--- config.mk ---
export PLATFORM = ihp-sg13g2
export DESIGN_NAME = spi_master_ctrl
export DESIGN_NICKNAME = d
export VERILOG_FILES = /design/src/rtl/spi_pkg.sv /design/src/rtl/spi_clk_div.sv /design/src/rtl/spi_master_ctrl.sv
export SDC_FILE = /design/constraint.sdc
export NUM_CORES = 1
export LEC_CHECK = 0
export ABC_AREA = 1
export CAP_MARGIN = 20
export CORE_MARGIN = 22
export CORE_UTILIZATION = 55
export DETAILED_ROUTE_END_ITERATION = 7
export DONT_BUFFER_PORTS = 1
export PLACE_DENSITY = 0.8
export REMOVE_ABC_BUFFERS = 1
export SLEW_MARGIN = 30
export SYNTH_ARGS = -nofsm -noshare
export SYNTH_HDL_FRONTEND = slang
export SYNTH_SLANG_ARGS = --single-unit
--- constraint.sdc ---
create_clock -name clk -period 1.1 [get_ports clk]
set_input_delay 0.11 -clock clk [delete_from_list [all_inputs] [get_ports clk]]
set_output_delay 0.11 -clock clk [all_outputs]
set_load 0.01 [all_outputs]
--- src/rtl/spi_pkg.sv ---
// Shared types for the SPI master controller: FSM state encoding, latched
// per-frame mode bits and the divider value used before the first frame.
package spi_pkg;

  typedef enum logic [2:0] {
    IDLE,
    SETUP,
    XFER,
    HOLD,
    GAP
  } spi_state_e;

  typedef struct packed {
    logic cpol;
    logic cpha;
    logic lsb_first;
  } spi_mode_t;

  localparam int unsigned SPI_DEFAULT_DIV = 1;

endpackage

--- src/rtl/spi_clk_div.sv ---
// Half-period timer for the SPI master. The counter is reloaded by the FSM
// at every state/edge boundary; tick marks the last clk cycle of a half-period.
module spi_clk_div
  import spi_pkg::*;
#(
  parameter int DIV_W = 8
) (
  input  logic             clk,
  input  logic             rst_n,
  input  logic             load_i,
  input  logic [DIV_W-1:0] div_i,
  output logic             tick_o
);

  logic [DIV_W-1:0] cnt_q;

  // Down-count towards zero, restart from div_i whenever a new half-period begins.
  always_ff @(posedge clk or negedge rst_n) begin
    // NOTE: state is updated with non-blocking assignments so every flop samples pre-edge values.
    if (!rst_n) begin
      cnt_q <= '0;
    end else if (load_i) begin
      cnt_q <= div_i;
    end else if (cnt_q != '0) begin
      cnt_q <= cnt_q - 1'b1;
    end
  end

  assign tick_o = (cnt_q == '0);

endmodule

--- src/rtl/spi_master_ctrl.sv ---
// SPI master controller: turns a valid/ready word stream into SPI frames on
// sclk/cs_n/mosi with all four CPOL/CPHA modes, selectable bit order, a
// programmable half-period and chip-select hold across frames.
// Optional feature macro: SPI_MASTER_CTRL_RX_EN enables the miso capture path
// (rx_valid/rx_data); without it those outputs are tied to zero.
module spi_master_ctrl
  import spi_pkg::*;
#(
  parameter  int DATA_W = 8,
  parameter  int NUM_CS = 2,
  parameter  int DIV_W  = 8,
  localparam int CS_W   = (NUM_CS > 1) ? $clog2(NUM_CS) : 1
) (
  input  logic              clk,
  input  logic              rst_n,
  input  logic              cfg_cpol,
  input  logic              cfg_cpha,
  input  logic              cfg_lsb_first,
  input  logic [DIV_W-1:0]  cfg_div,
  input  logic              tx_valid,
  output logic              tx_ready,
  input  logic [DATA_W-1:0] tx_data,
  input  logic [CS_W-1:0]   tx_cs_sel,
  input  logic              tx_hold_cs,
  output logic              rx_valid,
  output logic [DATA_W-1:0] rx_data,
  output logic              busy,
  output logic              sclk,
  output logic [NUM_CS-1:0] cs_n,
  output logic              mosi,
  input  logic              miso
);

  localparam int IDX_W     = $clog2(DATA_W);
  localparam int EC_W      = $clog2(2 * DATA_W + 1);
  localparam int LAST_EDGE = 2 * DATA_W - 1;

  spi_state_e        state_q;
  spi_mode_t         mode_q;
  logic [DIV_W-1:0]  div_q;
  logic [DATA_W-1:0] tx_data_q;
  logic [CS_W-1:0]   sel_q;
  logic              hold_q;
  logic              held_q;
  logic [EC_W-1:0]   edge_q;
  logic              sclk_q;
  logic              mosi_q;
  logic [NUM_CS-1:0] cs_n_q;

  logic              tick;
  logic              accept;
  logic              leading;
  logic [IDX_W-1:0]  shift_idx;
  logic [DIV_W-1:0]  div_src;

  // Position in the word of the b-th bit on the wire.
  function automatic logic [IDX_W-1:0] bit_idx(input logic lsb, input int b);
    return lsb ? IDX_W'(b) : IDX_W'(DATA_W - 1 - b);
  endfunction

  // One-cold chip-select pattern; an out-of-range index selects nothing.
  function automatic logic [NUM_CS-1:0] cs_decode(input logic [CS_W-1:0] sel);
    logic [NUM_CS-1:0] v;
    v = '1;
    for (int i = 0; i < NUM_CS; i++) begin
      if (int'(sel) == i) v[i] = 1'b0;
    end
    return v;
  endfunction

  assign tx_ready  = (state_q == IDLE);
  assign accept    = tx_valid && tx_ready;
  assign busy      = (state_q != IDLE) || held_q;
  assign sclk      = sclk_q;
  assign mosi      = mosi_q;
  assign cs_n      = cs_n_q;
  // The next edge is leading when an even number of edges has gone by.
  assign leading   = ~edge_q[0];
  // CPHA=1 drives bit n on leading edge 2n+1; CPHA=0 drives bit n+1 on trailing edge 2n+2.
  assign shift_idx = bit_idx(mode_q.lsb_first, int'(edge_q >> 1) + (mode_q.cpha ? 0 : 1));
  // The frame's divider is taken straight from the port in the accept cycle.
  assign div_src   = accept ? cfg_div : div_q;

  spi_clk_div #(.DIV_W(DIV_W)) u_clk_div (
    .clk    (clk),
    .rst_n  (rst_n),
    .load_i (accept || (tick && (state_q != IDLE))),
    .div_i  (div_src),
    .tick_o (tick)
  );

  // Frame sequencer: latches the request, walks the SCLK edges, drives mosi and cs_n.
  always_ff @(posedge clk or negedge rst_n) begin
    if (!rst_n) begin
      state_q   <= IDLE;
      mode_q    <= '0;
      div_q     <= DIV_W'(SPI_DEFAULT_DIV);
      tx_data_q <= '0;
      sel_q     <= '0;
      hold_q    <= 1'b0;
      held_q    <= 1'b0;
      edge_q    <= '0;
      sclk_q    <= 1'b0;
      mosi_q    <= 1'b0;
      cs_n_q    <= '1;
    end else begin
      case (state_q)
        IDLE: begin
          if (accept) begin
            mode_q    <= '{cpol: cfg_cpol, cpha: cfg_cpha, lsb_first: cfg_lsb_first};
            div_q     <= cfg_div;
            tx_data_q <= tx_data;
            sel_q     <= tx_cs_sel;
            hold_q    <= tx_hold_cs;
            held_q    <= 1'b0;
            edge_q    <= '0;
            sclk_q    <= cfg_cpol;
            mosi_q    <= cfg_cpha ? 1'b0 : tx_data[bit_idx(cfg_lsb_first, 0)];
            if (held_q && (tx_cs_sel == sel_q)) begin
              state_q <= XFER;
            end else begin
              cs_n_q  <= cs_decode(tx_cs_sel);
              state_q <= SETUP;
            end
          end
        end
        SETUP: if (tick) state_q <= XFER;
        XFER: begin
          if (tick) begin
            sclk_q <= ~sclk_q;
            edge_q <= edge_q + 1'b1;
            if (leading && mode_q.cpha) mosi_q <= tx_data_q[shift_idx];
            if (!leading && !mode_q.cpha && (edge_q != EC_W'(LAST_EDGE)))
              mosi_q <= tx_data_q[shift_idx];
            if (edge_q == EC_W'(LAST_EDGE)) state_q <= HOLD;
          end
        end
        HOLD: begin
          if (tick) begin
            if (hold_q) begin
              held_q  <= 1'b1;
              state_q <= IDLE;
            end else begin
              cs_n_q  <= '1;
              state_q <= GAP;
            end
          end
        end
        GAP:     if (tick) state_q <= IDLE;
        default: state_q <= IDLE;
      endcase
    end
  end

`ifdef SPI_MASTER_CTRL_RX_EN
  logic [DATA_W-1:0] rx_sh_q;
  logic [DATA_W-1:0] rx_data_q;
  logic              rx_valid_q;
  logic [IDX_W-1:0]  samp_idx;

  // Bit n is sampled on edge 2n+1 (CPHA=0) or 2n+2 (CPHA=1); both give edge_q>>1.
  assign samp_idx = bit_idx(mode_q.lsb_first, int'(edge_q >> 1));

  // Capture miso on sample edges and publish the word as HOLD ends.
  always_ff @(posedge clk or negedge rst_n) begin
    if (!rst_n) begin
      rx_sh_q    <= '0;
      rx_data_q  <= '0;
      rx_valid_q <= 1'b0;
    end else begin
      rx_valid_q <= 1'b0;
      if ((state_q == XFER) && tick && (leading != mode_q.cpha)) rx_sh_q[samp_idx] <= miso;
      if ((state_q == HOLD) && tick) begin
        rx_valid_q <= 1'b1;
        rx_data_q  <= rx_sh_q;
      end
    end
  end

  assign rx_valid = rx_valid_q;
  assign rx_data  = rx_data_q;
`else
  logic unused_miso;
  assign unused_miso = miso;
  assign rx_valid    = 1'b0;
  assign rx_data     = '0;
`endif

endmodule

### Word level (Yosys, flattened, before mapping)

Cells that the tools add are included.

| storage, ports and cells | value |
|---|---|
| input port bits | 25 |
| logic and storage cells | 102 |
| register bits | 41 |
| output and inout port bits | 15 |

| operators by class | value |
|---|---|
| bitwise gates (word level) | 2 |
| multiplexer cells | 42 |
| add/subtract/negate cells | 4 |
| magnitude comparators | 2 |
| eq/ne operators | 17 |
| reductions and logical operators | 22 |

Operators by type and width:

| cell | number |
|---|---|
| two-way mux 3 bit | 9 |
| two-way mux 8 bit | 3 |
| != test 2 bit (second input constant) | 8 |
| two-way mux 1 bit | 15 |
| one-hot mux 3 bit (5 select lines) | 1 |
| two-way mux 2 bit | 5 |
| two-way mux 5 bit | 2 |
| one-hot mux 5 bit (2 select lines) | 1 |
| zero test 8 bit | 1 |
| less-than comparator 3 x 4 -> 1 bit (second input constant) | 2 |
| AND reduction 4 bit | 2 |
| nonzero test 8 bit | 1 |
| subtractor 8 x 1 -> 8 bit (second input constant) | 1 |
| binary-select mux 1 bit (select 3 bit) | 2 |
| == test 3 x 2 -> 1 bit (second input constant) | 2 |
| logical AND 1 bit | 6 |
| one-hot mux 1 bit (2 select lines) | 3 |
| AND reduction 6 bit | 1 |
| nonzero test 2 bit | 3 |
| adder 5 x 1 -> 5 bit (second input constant) | 1 |
| == test 5 x 4 -> 1 bit (second input constant) | 1 |
| != test 5 x 4 -> 1 bit (second input constant) | 1 |
| AND reduction 5 bit | 1 |
| one-hot mux 2 bit (2 select lines) | 1 |
| 14 further kinds | 16 |

### Depth between registers and ports, before layout

Gate-level depths: netlist of the first run.

| depth | value |
|---|---|
| depth in word-level cells | 10 |
| gate-level depth with buffers | 11 |
| gate-level depth less buffers | 11 |

### By module

From an unflattened synthesis of the first run, not the netlist that was laid out.

| unflattened totals | value |
|---|---|
| cell total of the unflattened synthesis | 270 |
| area total of the unflattened synthesis | 4095.1 um^2 |

By module, submodules not included:

| module | cells an instance | times used | sequential area each (um^2) | area each (um^2) |
|---|---|---|---|---|
| spi_master_ctrl | 208 | 1 | 1616.6 | 3273.1 |
| spi_clk_div | 62 | 1 | 391.9 | 821.9 |

### Worst setup path before layout of the first run

No wires, ideal clock.

| path | value |
|---|---|
| kind | flip-flop to flip-flop |
| start point | reg u_clk_div.cnt_q[0] |
| end point | reg edge_q[2] |
| arrival time | 1.072 ns |
| stages on the path, launching flop included | 10 |
| setup slack | -0.091 ns |
| setup time | 0.118 ns |
| clock period less this slack | 1.191 ns |
| cells stage by stage | dfrbpq_1 -> nor3_2 -> nand3_1 -> nor3_2 -> nand3_1 -> nand2_2 -> inv_2 -> nor3_2 -> nor2_1 -> nor2_2 |

| between the ends | value |
|---|---|
| cells in the longest elaborated chain, start to end | 3 |

RTL lines:

| element | line | text |
|---|---|---|
| start: declaration | spi_clk_div.sv:15 | `logic [DIV_W-1:0] cnt_q;` |
| start signal: assignment | spi_clk_div.sv:23 | `cnt_q <= div_i;` |
| start signal: assignment | spi_clk_div.sv:25 | `cnt_q <= cnt_q - 1'b1;` |
| zero test 8 bit | spi_clk_div.sv:29 | `assign tick_o = (cnt_q == '0);` |
| != test 2 bit (no source line) | -- |  |
| AND reduction 3 bit (no source line) | -- |  |
| end signal: assignment | spi_master_ctrl.sv:131 | `edge_q <= edge_q + 1'b1;` |
| end: declaration | spi_master_ctrl.sv:45 | `logic [EC_W-1:0] edge_q;` |

Every way passes these cells.
A chain may end at the register's enable or synchronous reset.

### Final worst setup path of the first run

Same ends and word-level chain as after synthesis.

==> metrics.log, run 1 <==
[metrics] result of the run: finished with violations
[metrics] failing checks: fanout limit, setup timing
[metrics] class of the most critical setup path: reg2reg
[metrics] count of nets after finishing: approximately 350
[metrics] worst-case register-to-register setup slack: -0.11 ns
[metrics] startpoint of the most critical register-to-register path: u_clk_div.cnt_q[0]
[metrics] initial core utilization: a little under three fifths
[metrics] f_max: 0.825 GHz
[metrics] final slew viol count: 0
[metrics] drt drc: 0
[metrics] number of H-tree branching levels: 3
[metrics] endpoint kind of the worst setup timing path: flip-flop
[metrics] Min-Delay Path Depth: 1
[metrics] tightest slew margin relative to the limit: 93.6%
[metrics] deepest clock path buffer count: 2
[metrics] Critical Path Start Type: flip-flop
[metrics] max-capacitance violation count: 0
[metrics] cell occurring most often along the worst timing path: sg13g2_nor3_2
[metrics] Layout Skew: 0.00653 ns
[metrics] Tcrit/Tclk final: 110%
[metrics] RR Endpoint: edge_q[2]
[metrics] Well Taps: 0
[metrics] Tot GR Track Use: 6.06%
[metrics] average via count per standard cell: 5.40
[metrics] sequential fraction of the synthesis area: 51.3%
[metrics] pins over their fanout limit: 1
[metrics] aggregate routed wire length: 7080 um
[metrics] global-route wire length before repair: 10800 um
[metrics] drt pass-1 iters: 4
[metrics] clock latency of the later-clocked register in the worst-skew pair: between 0.2 and 0.25 ns
[metrics] weighted congestion at the end of routability-driven global placement: 0.479
[metrics] startpoint of the tightest hold check path: cfg_div[3]
[metrics] detailed router's first-iteration violation count: 62
[metrics] fraction of final layout cells with drive strength greater than 1: 14.9%
[metrics] maximum number of pins on one net before global-route repair: 42
[metrics] setup repair after global routing missed its margin: yes
[metrics] transition at the pin with the smallest max-transition slack: 0.160 ns
[metrics] Critical-path top delay cell: sg13g2_dfrbpq_2
[metrics] cell count after synthesis: 253
[metrics] number of inserted filler cells in the final layout: 340
[metrics] Routed WL per cell: 21.5 um
[metrics] PD cells: roughly 1200 nW/um2
[metrics] Cell variety after synth: 25
[metrics] CTS tree: done
[metrics] count of final hold-check violations: 0
[metrics] die area: about 16000 um2
[metrics] leading cell types in the layout, fill and taps excluded: sg13g2_buf_1, sg13g2_dfrbpq_1, sg13g2_nand2_1
[metrics] antenna diode count: 0
[metrics] total number of placement rows: 22
[metrics] I/O pin count: 40
[metrics] vias in the first global route: 1822
[metrics] data required time at the worst endpoint: 1.22 ns
[metrics] post-synthesis cell area: between 3000 and 4000 um2
[metrics] leakage power: 166 nW
[metrics] setup slack after placement: -0.0804 ns
[metrics] Worst Hold Class: in2reg
[metrics] total grt overflow: 0
[metrics] overall via count from detail_route: between 1500 and 2000
[metrics] post-synthesis sequential element count: ~40
[metrics] R2R depth: 9
[metrics] Inserted Clock Buffers: 9
[metrics] Synthesis Warnings: 1
[metrics] maximum ir drop on the vdd rail: around 12 mV
[metrics] CORE AREA: about 7000 um2
[metrics] die height: 128 um
[metrics] non-filler cells in the finished layout: roughly 330
[metrics] antenna violation net count after detailed routing: 0
[metrics] area growth from synthesis to final layout: 22.8%
[metrics] most common cell after layout, fill and taps aside: sg13g2_buf_1
[metrics] clock root buffer: sg13g2_buf_4
[metrics] post-route setup slack: -0.112 ns
[metrics] syn avg cell area: 15.5 um2
[metrics] number of clock sinks seen by CTS: approximately 40
[metrics] placed cell count: roughly 290
[metrics] CP Cell Sequence: nor3_2 -> nand3_1 -> nor3_2 -> nand3_1 -> nand2_2 -> inv_2 -> nor3_2 -> nor2_2 -> nor2_2
[metrics] total half-perimeter wirelength after legalization and detailed placement: between 5000 and 6000 um
[metrics] die width: about 130 um
[metrics] Critical Path AT: 1.33 ns
[metrics] clock transition at the registers of the reported paths: 0.04 ns
[metrics] minimum clock period after layout: 1.21 ns
[metrics] setup violation total in the final timing report: 21
[metrics] worst stage delay on the critical path: around 0.19 ns
[metrics] CP Max Fanout: 6
[metrics] number of antenna violations at the first check in global routing: 0
[metrics] Worst Hold Path EP: div_q[3]
[metrics] number of buffers inserted by port buffering: 0
-- worst max-delay path by stage --
stage / from / endpoint / slack, ns / depth (start not counted)
after global placement: u_clk_div.cnt_q[0] / state_q[2] / -0.04 / 7
after detailed placement: u_clk_div.cnt_q[0] / cs_n[1] / -0.08 / 7
after CTS: u_clk_div.cnt_q[0] / edge_q[2] / -0.09 / 9
after floorplan: state_q[1] / edge_q[1] / -0.78 / 11
after global routing: u_clk_div.cnt_q[0] / edge_q[2] / -0.22 / 9
final: u_clk_div.cnt_q[0] / edge_q[2] / -0.11 / 9
-- Yosys cell counts --
cell	number	area share, %
sg13g2_a21oi_1	18	4.2
sg13g2_a21oi_2	2	0.74
sg13g2_and2_1	2	0.46
sg13g2_buf_1	10	1.9
sg13g2_buf_2	2	0.46
sg13g2_buf_4	1	0.37
sg13g2_dfrbpq_1	41	51
sg13g2_inv_1	26	3.6
sg13g2_inv_2	2	0.37
sg13g2_mux2_1	11	5.1
sg13g2_nand2_1	41	7.6
sg13g2_nand2_2	1	0.28
sg13g2_nand2b_1	8	1.9
sg13g2_nand2b_2	1	0.37
sg13g2_nand3_1	23	5.3
sg13g2_nand3b_1	1	0.32
sg13g2_nor2_1	16	3.0
sg13g2_nor2_2	5	1.4
sg13g2_nor2b_1	4	0.93
sg13g2_nor3_1	1	0.23
sg13g2_nor3_2	3	1.3
sg13g2_o21ai_1	25	5.8
sg13g2_tielo	1	0.19
sg13g2_xnor2_1	6	2.2
sg13g2_xor2_1	2	0.74
-- metal layers --
| layer | track usage [%] | part of all wire (%) | wire length (um) | up-vias |
|---|---|---|---|---|
| Metal1 | - | - | - | 987 |
| Metal4 | 0 | 1.9 | 136 | 0 |
| Metal2 | 15.6 | 59 | 4170 | 764 |
| Metal3 | 9.42 | 39 | 2770 | 25 |
| Metal5 | 0 | 0 | 0 | - |
-- state kept, by name, summed over array words and instances, names as in the netlist --
signal,count
u_clk_div.cnt_q,8
mosi,1
sclk,1
tx_data_q,8
div_q,8
hold_q,1
held_q,1
cs_n,2
state_q,3
mode_q,2
sel_q,1
edge_q,5
-- cells by family after synthesis --
logic type      after synthesis  share of synthesized area, %
buf+inv                      41                          6.68
simple gates                106                          23.0
mux                          11                          5.10
flops                        41                          51.3
compound gates               45                          10.7
other cells                   1                         0.186
xor+xnor                      8                          2.97
-- worst max-delay path: cells and delay by family (launching register included) --
| kind | cells | cell delay (ns) |
|---|---|---|
| flops | 1 | 0.19 |
| simple gates | 8 | 0.84 |
| buf+inv | 1 | 0.05 |
-- timing repair --
| action | 4_1_cts | 5_1_grt |
|---|---|---|
| endpoints found under the setup margin | 23 | 29 |
| pin swaps | 7 | 3 |
| setup buffers | 4 | 7 |
| hold buffers | 8 | 6 |
| resized for setup | 9 | 14 |
| hold endpoints to repair | 46 | 46 |
-- stage by stage --
| step | TNS, ns | cell area [um2] | power, mW | utilization [%] | hold slack [ns] |
|---|---|---|---|---|---|
| after floorplan | -21.28 | 3860 | 4.35 | - | 0.196 |
| after global placement | -0.262 | 4200 | 4.81 | 60.1 | 0.203 |
| after detailed placement | -0.756 | 4200 | 4.90 | 60.1 | 0.206 |
| after CTS | -0.907 | 4570 | 5.65 | 65.4 | -0.0234 |
| after global routing | -3.81 | 4800 | 6.15 | 68.8 | 0.00181 |
| final | -1.41 | 4800 | 5.79 | 68.8 | 0.0278 |
-- layout make-up --
type	count	area, um2	share of cell area [%]
clock buffers	9	131	2.72
tie cells	9	65.3	1.36
multi-input cells	170	1690	35.2
repair buffers	65	706	14.7
clock inverters	7	38.1	0.793
flip-flops and latches	41	2010	41.9
inverters	28	158	3.29
-- where the power goes --
part | total [mW] | switching [mW] | internal [mW]
clock | 0.665 | 0.346 | 0.319
combinational | 2.00 | 1.07 | 0.932
sequential | 3.13 | 0.220 | 2.91
total | 5.79 | 1.63 | 4.16
(Power assumes the default switching activity.)
==> run 2: changes to the inputs <==
--- a/config.mk
+++ b/config.mk
@@ -12,7 +12,6 @@
 export DETAILED_ROUTE_END_ITERATION = 7
 export DONT_BUFFER_PORTS = 1
 export PLACE_DENSITY = 0.8
-export REMOVE_ABC_BUFFERS = 1
 export SLEW_MARGIN = 30
 export SYNTH_ARGS = -nofsm -noshare
 export SYNTH_HDL_FRONTEND = slang
==> run 2 against run 1 <==
The run ends with setup timing unresolved. Cell area up 3.7%. Critical path depth unchanged. Largest cell class unchanged. Die area unchanged. Count of clock-buffer cells in the layout unchanged. Critical endpoint unchanged. Sequential power about the same.
==> metrics.log, run 2 (synthesized netlist as in run 1, its figures left out) <==
[metrics] Critical Path AT: roughly 1.3 ns
[metrics] count of final hold-check violations: 0
[metrics] tightest slew margin relative to the limit: 89.8%
[metrics] worst-case register-to-register setup slack: -0.11 ns
[metrics] total half-perimeter wirelength after legalization and detailed placement: between 5000 and 6000 um
[metrics] PD cells: 1190 nW/um2
[metrics] I/O pin count: 40
[metrics] drt pass-1 iters: 4
[metrics] setup repair after global routing missed its margin: yes
[metrics] initial core utilization: between 50% and 60%
[metrics] number of H-tree branching levels: 3
[metrics] final setup TNS: -1.57 ns
[metrics] clock latency of the later-clocked register in the worst-skew pair: 0.23 ns
[metrics] setup violation total in the final timing report: 21
[metrics] most common cell after layout, fill and taps aside: sg13g2_buf_1
[metrics] endpoint kind of the worst setup timing path: flip-flop
[metrics] Well Taps: 0
[metrics] fraction of final layout cells with drive strength greater than 1: 16.6%
[metrics] global-route wire length before repair: 11200 um
[metrics] Inserted Clock Buffers: 9
[metrics] class of the most critical setup path: reg2reg
[metrics] f_max: 0.825 GHz
[metrics] antenna violation net count after detailed routing: 0
[metrics] die height: 128 um
[metrics] largest registers in the final layout: div_q: 8 flops, tx_data_q: 8 flops, u_clk_div.cnt_q: 8 flops
[metrics] Tcrit/Tclk final: 110%
[metrics] clock root buffer: sg13g2_buf_4
[metrics] startpoint of the most critical register-to-register path: u_clk_div.cnt_q[2]
[metrics] maximum number of pins on one net before global-route repair: 23
[metrics] Worst Hold Path EP: tx_data_q[7]
[metrics] CP Max Fanout: 5
[metrics] number of inserted filler cells in the final layout: 319
[metrics] total grt overflow: 0
[metrics] minimum clock period after layout: 1.21 ns
[metrics] cell occurring most often along the worst timing path: sg13g2_nor3_2
[metrics] aggregate routed wire length: 7570 um
[metrics] detailed router's first-iteration violation count: 115
[metrics] drt drc: 0
[metrics] R2R depth: 9
[metrics] CTS tree: done
[metrics] average via count per standard cell: 5.43
[metrics] Critical-path top delay cell: sg13g2_dfrbpq_1
[metrics] vias in the first global route: 1851
[metrics] number of buffers inserted by port buffering: 0
[metrics] Worst Hold Class: in2reg
[metrics] max-capacitance violation count: 0
[metrics] pins over their fanout limit: 0
[metrics] antenna diode count: 0
[metrics] worst stage delay on the critical path: 0.19 ns
[metrics] number of antenna violations at the first check in global routing: 0
[metrics] failing checks: setup timing
[metrics] maximum ir drop on the vdd rail: 9.58 mV
[metrics] die area: around 16000 um2
[metrics] die width: 128 um
[metrics] result of the run: finished with violations
[metrics] clock transition at the registers of the reported paths: 0.05 ns
[metrics] placed cell count: 291
[metrics] CP Cell Sequence: nor3_2 -> nand3_1 -> nor3_2 -> nand3_1 -> nand2_2 -> inv_2 -> nor3_2 -> nor2_2 -> nor2_2
[metrics] non-filler cells in the finished layout: 344
[metrics] Final Util: 71.3%
[metrics] leakage power: 162 nW
[metrics] count of nets after finishing: roughly 360
[metrics] data required time at the worst endpoint: 1.21 ns
[metrics] leading cell types in the layout, fill and taps excluded: sg13g2_buf_1, sg13g2_dfrbpq_1, sg13g2_nand2_1
[metrics] total number of placement rows: 22
[metrics] setup slack after placement: -0.0853 ns
[metrics] final slew viol count: 0
[metrics] number of clock sinks seen by CTS: 41
[metrics] post-route setup slack: -0.111 ns
[metrics] Routed WL per cell: 22.0 um
[metrics] Tot GR Track Use: approximately 6.3%
[metrics] Min-Delay Path Depth: 2
[metrics] overall via count from detail_route: 1869
[metrics] transition at the pin with the smallest max-transition slack: 0.256 ns
[metrics] Critical Path Start Type: flip-flop
[metrics] Layout Skew: between 0.003 and 0.004 ns
[metrics] deepest clock path buffer count: 2
[metrics] area growth from synthesis to final layout: 27.4%
[metrics] RR Endpoint: edge_q[2]
[metrics] CORE AREA: 6990 um2
[metrics] startpoint of the tightest hold check path: tx_data[7]
[metrics] weighted congestion at the end of routability-driven global placement: 0.502
## run 2: critical path, delay by kind of cell (launching register included)
family | cells | cell delay [ns]
and+or+nand+nor | 8 | 0.86
buffers and inverters | 1 | 0.05
DFF | 1 | 0.19
## run 2: worst max path at each step
stage | start | to | depth (start not counted)
global placement | u_clk_div.cnt_q[2] | cs_n[0] | 7
finish | u_clk_div.cnt_q[2] | edge_q[2] | 9
global route | u_clk_div.cnt_q[2] | u_clk_div.cnt_q[4] | 9
detailed placement | u_clk_div.cnt_q[2] | state_q[0] | 8
CTS | u_clk_div.cnt_q[2] | edge_q[2] | 9
floorplan | u_clk_div.cnt_q[1] | edge_q[2] | 9
## run 2: final cells by class
type	instances	area (um2)	share of cell area (%)
timing repair buffer	80	885	17.8
multi-input combinational	170	1680	33.7
tie	9	65.3	1.31
clock inverter	7	38.1	0.765
sequential	41	2020	40.5
inverter	28	167	3.35
clock buffer	9	131	2.62
## run 2: what timing repair did
action / 4_1_cts / 5_1_grt
setup buffers: 13 / 6
endpoints found under the setup margin: 26 / 31
hold buffers: 10 / 6
endpoints found under the hold margin: 29 / 6
pin swaps: 6 / 6
resized for setup: 9 / 17
## run 2: stage by stage
stage / area, um2 / total power, mW / hold WS (ns)
2_1_floorplan: 4010 / 4.42 / 0.196
3_3_place_gp: 4260 / 4.90 / 0.209
3_5_place_dp: 4260 / 4.98 / 0.216
4_1_cts: 4730 / 5.76 / 0.00116
5_1_grt: 4980 / 6.26 / -0.00781
6_report: 4980 / 5.91 / 0.00405
## run 2: report_power, final
part	total, mW	internal [mW]	switching, mW
Clock	0.682	0.320	0.362
Sequential	3.14	2.91	0.224
Combinational	2.09	1.01	1.08
## run 2: layer usage
layer | global-route usage (%) | vias to the layer above | routed length (um)
Metal5 | 0 | - | 0
Metal4 | 0.177 | 0 | 202
Metal3 | 9.88 | 52 | 3280
Metal2 | 15.9 | 795 | 4090
Metal1 | - | 1022 | -
==> run 3: changes to the inputs <==
==> constraint.sdc (replaced) <==
create_clock -name clk -period 1.1 [get_ports clk]
set_input_delay 0.055 -clock clk [delete_from_list [all_inputs] [get_ports clk]]
set_output_delay 0.055 -clock clk [all_outputs]
set_load 0.01 [all_outputs]
==> run 3 against run 2 <==
The run ends with fanout limit, setup timing unresolved. Sequential cell count is the same. Via count shrank 2.3%. Wire length shrank 5.4%. Clock skew grew 0.0021 ns. Die area is the same.
==> metrics.log, run 3 (synthesized netlist as in run 1, its figures left out) <==
[metrics] Tcrit/Tclk final: 108%
[metrics] global-route wire length before repair: 11100 um
[metrics] routed length on Metal4: 161 um
[metrics] total half-perimeter wirelength after legalization and detailed placement: 5050 um
[metrics] CTS tree: done
[metrics] failing checks: fanout limit, setup timing
[metrics] Worst Hold Class: in2async
[metrics] detailed router's first-iteration violation count: 85
[metrics] clock transition at the registers of the reported paths: 0.05 ns
[metrics] setup repair after global routing missed its margin: yes
[metrics] number of clock sinks seen by CTS: between 40 and 50
[metrics] startpoint of the most critical register-to-register path: u_clk_div.cnt_q[2]
[metrics] startpoint of the most critical setup path: u_clk_div.cnt_q[2]
[metrics] CP Max Fanout: 5
[metrics] number of H-tree branching levels: 3
[metrics] Critical Path Start Type: flip-flop
[metrics] setup violation total in the final timing report: 21
[metrics] final setup TNS: -1.14 ns
[metrics] count of final hold-check violations: 0
[metrics] clock root buffer: sg13g2_buf_4
[metrics] CORE AREA: 6990 um2
[metrics] class of the most critical setup path: reg2reg
[metrics] I/O pin count: 40
[metrics] die width: approximately 130 um
[metrics] Well Taps: 0
[metrics] drt pass-1 iters: 4
[metrics] Metal2 WL: 4130 um
[metrics] maximum ir drop on the vdd rail: about 11 mV
[metrics] area growth from synthesis to final layout: 27.6%
[metrics] max-capacitance violation count: 0
[metrics] transition at the pin with the smallest max-transition slack: 0.187 ns
[metrics] number of inserted filler cells in the final layout: 316
[metrics] Tot GR Track Use: 6.25%
[metrics] tightest slew margin relative to the limit: slightly above 90%
[metrics] internal cell power: between 4 and 5 mW
[metrics] leakage power: 163 nW
[metrics] total number of placement rows: 22
[metrics] largest registers in the final layout: div_q: 8 flops, tx_data_q: 8 flops, u_clk_div.cnt_q: 8 flops
[metrics] weighted congestion at the end of routability-driven global placement: 0.501
[metrics] net switching share of the total power: 28.2%
[metrics] Routed WL per cell: 21.3 um
[metrics] Critical Path AT: 1.29 ns
[metrics] die height: around 130 um
[metrics] vias in the first global route: 1817
[metrics] fraction of final layout cells with drive strength greater than 1: between 10% and 20%
[metrics] Metal3 WL: 2880 um
[metrics] average via count per standard cell: about 5.4
[metrics] antenna diode count: 0
[metrics] endpoint kind of the worst setup timing path: flip-flop
[metrics] total grt overflow: 0
[metrics] pins over their fanout limit: 1
[metrics] minimum clock period after layout: 1.19 ns
[metrics] number of buffers inserted by port buffering: 0
[metrics] count of nets after finishing: ~360
[metrics] leading cell types in the layout, fill and taps excluded: sg13g2_buf_1, sg13g2_dfrbpq_1, sg13g2_nand2_1
[metrics] sequential group share of total power: 53.4%
[metrics] initial core utilization: 56.0%
[metrics] maximum number of pins on one net before global-route repair: 42
[metrics] most common cell after layout, fill and taps aside: sg13g2_buf_1
[metrics] result of the run: finished with violations
[metrics] f_max: roughly 0.84 GHz
[metrics] deepest clock path buffer count: 2
[metrics] data required time at the worst endpoint: 1.20 ns
[metrics] Layout Skew: 0.00541 ns
[metrics] Final Util: a little under three quarters
[metrics] aggregate routed wire length: about 7200 um
[metrics] die area: 16500 um2
[metrics] drt drc: 0
[metrics] power share of the clock group: 11.2%
[metrics] overall via count from detail_route: 1826
[metrics] clock latency of the later-clocked register in the worst-skew pair: 0.22 ns
[metrics] post-route setup slack: -0.0901 ns
[metrics] antenna violation net count after detailed routing: 0
[metrics] Inserted Clock Buffers: 9
[metrics] PD cells: 1180 nW/um2
[metrics] number of antenna violations at the first check in global routing: 0
[metrics] final slew viol count: 0
[metrics] relative contribution of combinational cells to total power: 35.3%
[metrics] power spent charging and discharging nets: 1.66 mW
## run 3: worst paths after layout
| kind | cells after the start | end | slack [ns] |
|---|---|---|---|
| max reg2reg | 10 | u_clk_div.cnt_q[5] | -0.09 |
| min | 1 | sel_q | 0.04 |
| max | 10 | u_clk_div.cnt_q[5] | -0.09 |
| max in group asynchronous | 1 | mode_q[0] | 1.02 |
| min in group clk | 3 | mosi | 0.09 |
| min reg2reg | 2 | cs_n[0] | 0.30 |
## run 3: critical path: stages (launching register included)
cell	delay (ns)
sg13g2_dfrbpq_1	0.19
sg13g2_nor3_2	0.11
sg13g2_nand3_1	0.10
sg13g2_buf_4	0.10
sg13g2_nor2_2	0.06
sg13g2_nand2b_2	0.06
sg13g2_nor2_2	0.07
sg13g2_a21oi_2	0.12
sg13g2_buf_4	0.11
sg13g2_o21ai_1	0.11
sg13g2_a21oi_1	0.06
## run 3: routing by layer
layer | global-route usage (%) | up-vias | share of wire [%]
Metal4 | 0.324 | 0 | 2.2
Metal2 | 16.5 | 789 | 58
Metal5 | 0 | - | 0
Metal1 | - | 1008 | -
Metal3 | 9.18 | 29 | 40
## run 3: power by group through the flow
stage	combinational, mW	sequential [mW]	clock (mW)
6_report	2.08	3.15	0.661
2_1_floorplan	1.31	3.11	0
3_3_place_gp	1.73	3.15	0
3_5_place_dp	1.80	3.16	0
4_1_cts	1.89	3.14	0.679
5_1_grt	2.30	3.20	0.743
## run 3: area by class of cell
class | instances | area, um2 | share of cell area [%]
tie | 9 | 65.3 | 1.31
clock inverter | 7 | 38.1 | 0.763
multi-input combinational | 170 | 1690 | 33.9
sequential | 41 | 2020 | 40.4
clock buffer | 9 | 131 | 2.62
inverter | 28 | 167 | 3.34
timing repair buffer | 73 | 882 | 17.7
## run 3: metrics by stage
stage	power, mW	hold WS [ns]	cells	worst slack, ns	cell area [um2]
floorplan	4.42	0.141	261	-0.0808	4010
global route	6.24	0.0136	337	-0.191	4990
global placement	4.87	0.153	288	-0.0350	4230
CTS	5.71	-0.0748	330	-0.0656	4800
finish	5.89	0.0411	337	-0.0901	4990
detailed placement	4.96	0.157	288	-0.0929	4230
## run 3: repair_timing
item,CTS,global route
gates resized for setup,6,20
setup buffers,5,7
hold buffers,21,1
setup endpoints to repair,23,31
pin swaps,8,8
endpoints found under the hold margin,64,41
